--- src/rtl/pipe_ctrl_pkg.sv ---
// Shared types for the pipeline stall/flush controller: FSM states and the
// per-stage enable/flush bundle with its three canonical settings.
package pipe_ctrl_pkg;

    typedef enum logic [1:0] {
        RUN         = 2'd0,
        ACC_WAIT    = 2'd1,
        ACC_RELEASE = 2'd2
    } pc_state_t;

    typedef struct packed {
        logic pc_en;
        logic ifid_en;
        logic idex_en;
        logic exmem_en;
        logic memwb_en;
        logic ifid_flush;
        logic idex_flush;
    } pc_ctrl_t;

    // Free-running pipeline, squash of the two youngest stages, and front-end freeze with bubble into EX
    localparam pc_ctrl_t CTRL_RUN    = '{1'b1, 1'b1, 1'b1, 1'b1, 1'b1, 1'b0, 1'b0};
    localparam pc_ctrl_t CTRL_SQUASH = '{1'b1, 1'b1, 1'b1, 1'b1, 1'b1, 1'b1, 1'b1};
    localparam pc_ctrl_t CTRL_STALL  = '{1'b0, 1'b0, 1'b1, 1'b1, 1'b1, 1'b0, 1'b1};

endpackage

--- src/rtl/hazard_unit.sv ---
// Load-use hazard detect: a load in EX whose destination feeds the ID instruction.
module hazard_unit #(
    parameter int REGAW = 5
) (
    input  logic             ex_memread,
    input  logic [REGAW-1:0] ex_rd,
    input  logic [REGAW-1:0] id_rs1,
    input  logic [REGAW-1:0] id_rs2,
    input  logic             id_use_rs1,
    input  logic             id_use_rs2,
    output logic             lu
);

    logic rs1_hit_s;
    logic rs2_hit_s;

    assign rs1_hit_s = id_use_rs1 && (id_rs1 == ex_rd);
    assign rs2_hit_s = id_use_rs2 && (id_rs2 == ex_rd);
    assign lu        = ex_memread && (ex_rd != {REGAW{1'b0}}) && (rs1_hit_s || rs2_hit_s);

endmodule

--- src/rtl/pipelinereg.sv ---
// Generic pipeline stage register with enable and bubble-insert (clear) select.
module pipelinereg #(
    parameter int DWIDTH = 64
) (
    input  logic              clk,
    input  logic              reset_n,
    input  logic              en,
    input  logic              flush,
    input  logic [DWIDTH-1:0] d,
    output logic [DWIDTH-1:0] q
);

    logic [DWIDTH-1:0] q_r;

    // Stage register: flush loads zero, enable loads d, otherwise hold
    always_ff @(posedge clk or negedge reset_n) begin
        if (!reset_n) begin
            q_r <= {DWIDTH{1'b0}};
        end else if (flush) begin
            q_r <= {DWIDTH{1'b0}};
        end else if (en) begin
            q_r <= d;
        end else begin
            q_r <= q_r;
        end
    end

    assign q = q_r;

endmodule

--- src/rtl/pipeline_ctrl.sv ---
// Stall/flush controller for the 5-stage core: load-use stalls, branch squash,
// and a start/done handshake that freezes the front end during accelerator ops.
module pipeline_ctrl
    import pipe_ctrl_pkg::*;
#(
    parameter int DWIDTH      = 64,
    parameter int REGAW       = 5,
    parameter int ACC_TIMEOUT = 256
) (
    input  logic              clk,
    input  logic              reset_n,
    input  logic [REGAW-1:0]  id_rs1,
    input  logic [REGAW-1:0]  id_rs2,
    input  logic              id_use_rs1,
    input  logic              id_use_rs2,
    input  logic              id_acc_op,
    input  logic [REGAW-1:0]  ex_rd,
    input  logic              ex_memread,
    input  logic              ex_branch_taken,
    input  logic              acc_done,
    input  logic [DWIDTH-1:0] acc_result,
    output logic              pc_en,
    output logic              ifid_en,
    output logic              idex_en,
    output logic              exmem_en,
    output logic              memwb_en,
    output logic              ifid_flush,
    output logic              idex_flush,
    output logic              acc_start,
    output logic [DWIDTH-1:0] acc_data,
    output logic              acc_err
);

    localparam int              CNTW     = $clog2(ACC_TIMEOUT);
    localparam logic [CNTW-1:0] CNT_LAST = CNTW'(ACC_TIMEOUT - 1);

    pc_state_t         state_r;
    pc_state_t         state_nxt_s;
    logic [CNTW-1:0]   cnt_r;
    logic [CNTW-1:0]   cnt_nxt_s;
    logic              acc_start_r;
    logic              acc_err_r;
    logic              issue_s;
    logic              lu_s;
    logic              accept_s;
    logic              timeout_s;
    logic              latch_en_s;
    logic [DWIDTH-1:0] latch_d_s;
    pc_ctrl_t          ctrl_s;

    hazard_unit #(
        .REGAW (REGAW)
    ) u_hazard (
        .ex_memread (ex_memread),
        .ex_rd      (ex_rd),
        .id_rs1     (id_rs1),
        .id_rs2     (id_rs2),
        .id_use_rs1 (id_use_rs1),
        .id_use_rs2 (id_use_rs2),
        .lu         (lu_s)
    );

    // A done coinciding with the start pulse is stale; done beats timeout in the same cycle
    assign accept_s   = (state_r == ACC_WAIT) && !acc_start_r && acc_done;
    assign timeout_s  = (state_r == ACC_WAIT) && !accept_s && (cnt_r == CNT_LAST);
    assign latch_en_s = accept_s || timeout_s;
    assign latch_d_s  = timeout_s ? {DWIDTH{1'b0}} : acc_result;

    // Next-state, counter and stage-control decode
    always_comb begin
        ctrl_s      = CTRL_RUN;
        state_nxt_s = state_r;
        cnt_nxt_s   = cnt_r;
        issue_s     = 1'b0;
        case (state_r)
            RUN: begin
                if (ex_branch_taken) begin
                    ctrl_s = CTRL_SQUASH;
                end else if (lu_s) begin
                    ctrl_s = CTRL_STALL;
                end else if (id_acc_op) begin
                    ctrl_s      = CTRL_STALL;
                    state_nxt_s = ACC_WAIT;
                    cnt_nxt_s   = {CNTW{1'b0}};
                    issue_s     = 1'b1;
                end else begin
                    ctrl_s = CTRL_RUN;
                end
            end
            ACC_WAIT: begin
                ctrl_s = CTRL_STALL;
                if (latch_en_s) begin
                    state_nxt_s = ACC_RELEASE;
                end else begin
                    cnt_nxt_s = cnt_r + {{(CNTW-1){1'b0}}, 1'b1};
                end
            end
            ACC_RELEASE: begin
                ctrl_s      = CTRL_RUN;
                state_nxt_s = RUN;
            end
            default: begin
                ctrl_s      = CTRL_RUN;
                state_nxt_s = RUN;
            end
        endcase
    end

    // State, wait counter, start pulse and sticky timeout flag
    always_ff @(posedge clk or negedge reset_n) begin
        if (!reset_n) begin
            state_r     <= RUN;
            cnt_r       <= {CNTW{1'b0}};
            acc_start_r <= 1'b0;
            acc_err_r   <= 1'b0;
        end else begin
            state_r     <= state_nxt_s;
            cnt_r       <= cnt_nxt_s;
            acc_start_r <= issue_s;
            acc_err_r   <= acc_err_r || timeout_s;
        end
    end

    pipelinereg #(
        .DWIDTH (DWIDTH)
    ) u_acc_data (
        .clk     (clk),
        .reset_n (reset_n),
        .en      (latch_en_s),
        .flush   (1'b0),
        .d       (latch_d_s),
        .q       (acc_data)
    );

    assign pc_en      = ctrl_s.pc_en;
    assign ifid_en    = ctrl_s.ifid_en;
    assign idex_en    = ctrl_s.idex_en;
    assign exmem_en   = ctrl_s.exmem_en;
    assign memwb_en   = ctrl_s.memwb_en;
    assign ifid_flush = ctrl_s.ifid_flush;
    assign idex_flush = ctrl_s.idex_flush;
    assign acc_start  = acc_start_r;
    assign acc_err    = acc_err_r;

endmodule

--- config.mk ---
export PLATFORM = asap7
export DESIGN_NAME = pipeline_ctrl
export DESIGN_NICKNAME = d
export VERILOG_FILES = /design/src/rtl/pipe_ctrl_pkg.sv /design/src/rtl/hazard_unit.sv /design/src/rtl/pipelinereg.sv /design/src/rtl/pipeline_ctrl.sv
export SDC_FILE = /design/constraint.sdc
export NUM_CORES = 1
export LEC_CHECK = 0
export BUFFER_PORTS_ARGS = -buffer_cell BUFx2_ASAP7_75t_R
export CORE_ASPECT_RATIO = 1.4
export CORE_MARGIN = 2
export CORE_UTILIZATION = 31
export CORNER = BC
export CTS_CLUSTER_SIZE = 8
export DETAILED_ROUTE_END_ITERATION = 12
export HOLD_SLACK_MARGIN = 5.0
export SLEW_MARGIN = 10
export SYNTH_ARGS = -nofsm -noshare
export SYNTH_HDL_FRONTEND = slang
export SYNTH_SLANG_ARGS = --single-unit
--- constraint.sdc ---
# times in ps, capacitances in fF
create_clock -name clk -period 170 [get_ports clk]
set_input_delay 0 -clock clk [delete_from_list [all_inputs] [get_ports clk]]
set_output_delay 0 -clock clk [all_outputs]
set_load 3 [all_outputs]
==> metrics.txt <==
status=complete, but fails checks; failing checks=negative setup slack; fillers=829; Root Driver=BUFx4; DRT Pass-1 Iters=4; static leakage=0.0549 uW; Hold Crit Class=primary input to register; worst-skew pair later-pin latency=47 ps; Worst setup EP type=register; CTS Buffer Depth=2; register area share after synthesis=50.5%; Syn Area/Cell=0.144 um^2; nets=989; Clock power frac=12.1%; element type at the critical path start=register; first-pass GRT wire length=2.66 mm; clock slew at reported path FFs=19 ps; Total Routing Usage GR=6.62%; Crit Path Category=register to register; DRC viols=0; Worst Path Arrival=219 ps; Ports=160; synthesized area=57.0 um^2; IO Port Bufs=156; Syn. warnings=1; ANT cells=0; share of cells above drive strength 1=61.9%; CORE AREA=178 um^2; WL/cell=1.85 um; MaxCap Viol Count=0; pwr dens=39500 mW/mm^2; die footprint=310 um^2; Vias=5803; Fmax achieved=5.42 GHz; cell type with the highest aggregate area in the netlist=DFFASRHQNx1; sequential power share=36.8%; Slew @ Worst Pin=92.7 ps; Area Growth Syn to Fin=72.2%; Peak VDD IR=0.00821 V; top cell type's share of synthesized area=50.5%; CTS tree=done; Die X=15.5 um; post-DR vias/cell=5.67; Netlist cell types=33; Sw Ratio=36.8%; endpoints failing setup=73; Worst Path Required=204 ps; Synth Flop Type=DFFASRHQNx1; Final WS setup=-14.4 ps; clock skew=3.26 ps; synthesized flop and latch total=76; Rows=58; Inserted Clock Buffers=9; post-detailed-route count of antenna-violating nets=0; Synth async-reset ratio=100%; GRT overflow=0; FF-to-FF Start=state_r[1]; post-layout util=55.0%; worst setup path start=state_r[1]; post-DP HPWL=1.27 mm; Net Switching=1430 uW; Hold Crit Start=ex_memread; cell count after placement=755; Max-slew headroom=71.0%; Post-Route WL=1.90 mm; Initial Util=32.0%; Num Clock Sinks=76; Critical Path Fanout Max=25; Synth area leaders=DFFASRHQNx1 (51%), OA211x2 (13%), NAND2x1 (10%), INVx1 (6.1%), XNOR2x2 (3.1%); M2 Wirelength=635 um; RSZ-0062 raised after global routing=true; final period utilization=108%; Mapped Cells=396; wire length on M4=161 um; M3 wire length=974 um; vias in the first global route=5164; fin. max-slew vios=0; H-tree level count=3; Gate power share=51.0%; RePlAce Congestion=0.568; final std cells w/o fill=1023; 1st-iter DRT viols=165; internal power=2450 uW; Final Hold Vio Count=0; post-layout minimum cycle time=184 ps; largest net degree at the start of global routing=29; die height=20.0 um
kinds of logic (layout without fill, tap and decap cells):
group	count (synthesis)	after routing	share of synthesized area [%]
XOR/XNOR	14	14	3.99
AND/OR/NAND/NOR	118	118	19.3
other	1	79	0.0767
flip-flops	76	76	50.5
buffers and inverters	106	539	9.64
AO/OA/AOI/OAI	81	81	16.5
cell usage after synthesis (3+ instances only):
cell         number
INVx1            79
OA211x2          65
NAND2x1          65
OR2x2             4
AOI21x1           3
AND4x2            3
AND2x2            5
DFFASRHQNx1      76
AND4x1            5
OR4x1             3
XNOR2x2          11
BUFx2            24
AND5x1            4
AO21x1            6
AND3x1            6
OR3x1            15
NAND2x2           3
per-stage QoR:
step           hold slack [ps]  worst slack [ps]  total power (uW)  instance area (um^2)  setup TNS (ps)
5_1_grt                   4.09             -19.9              4010                  98.2           -1103
4_1_cts                  -8.73             -11.0              3830                  91.3            -608
3_3_place_gp              18.8             -9.83              3240                  76.9            -213
6_report                  5.57             -14.4              3880                  98.2            -706
2_1_floorplan            -16.9             -14.6              2670                  61.4            -453
3_5_place_dp              18.8             -12.3              3250                  76.9            -363
layer usage:
layer	GRT usage, %	vias to the layer above	part of all wire (%)
M6	0	2	0
M3	14.2	359	51
M1	-	2227	-
M4	2.24	96	8.5
M5	3.09	2	6.3
M7	0.180	-	0.26
M2	12.5	3117	33
registers in the layout, indices dropped and copies added (netlist names):
register and flops:
u_acc_data.q 64, state_r 2, cnt_r 8, acc_start 1, acc_err 1
worst max-delay path, stage by stage (launching register included):
cell	delay (ps)
DFFASRHQNx1	45
BUFx3	17
OA211x2	36
NAND2x2	20
BUFx6f	19
OA211x2	24
cells in the final DEF, fill, tap and decap left out, drive strengths merged:
master,n
CKINVDC,1
XNOR2,13
TIEHI,79
AND3,6
OR5,2
BUF,454
XOR2,1
OR2,5
OR3,16
AND4,8
AO21,7
INV,84
OR4,3
AO31,1
AOI22,1
OA21,1
AND5,4
AO221,1
AND2,5
OA211,65
NOR2,1
OAI21,2
AOI21,3
NAND2,68
DFFASRHQN,76
worst paths after layout:
kind	to	slack, ps	depth (start not counted)
max	u_acc_data.q[11]	-14	5
min	acc_start	6	6
max reg2reg	u_acc_data.q[11]	-14	5
min reg2reg	acc_err	47	2
max in group asynchronous	u_acc_data.q[10]	120	6
min in group asynchronous	state_r[0]	17	6
power groups by stage:
stage                     clock (uW)  sequential [uW]  combinational (uW)
final                            470             1430                1980
after global routing             496             1450                2060
after detailed placement           0             1450                1800
after global placement             0             1440                1790
after CTS                        481             1430                1920
after floorplan                    0             1430                1240
cell type report:
class	count	area (um^2)	share of cell area, %
clock buffers	11	1.27	1.29
clock inverters	5	0.729	0.742
inverters	80	3.51	3.58
multi-input cells	213	22.9	23.3
flip-flops and latches	76	28.8	29.3
well taps	116	3.38	3.44
tie cells	79	3.46	3.52
repair buffers	443	34.2	34.8
what timing repair did:
item                                    CTS  global route
hold buffers                            157            90
resized for setup                        13             6
pin swaps                                14             7
setup buffers                             4             1
cloned                                    2             0
endpoints found under the setup margin   73            74
hold endpoints to repair                106            54
Note: power is estimated with default switching activity, not from simulation.
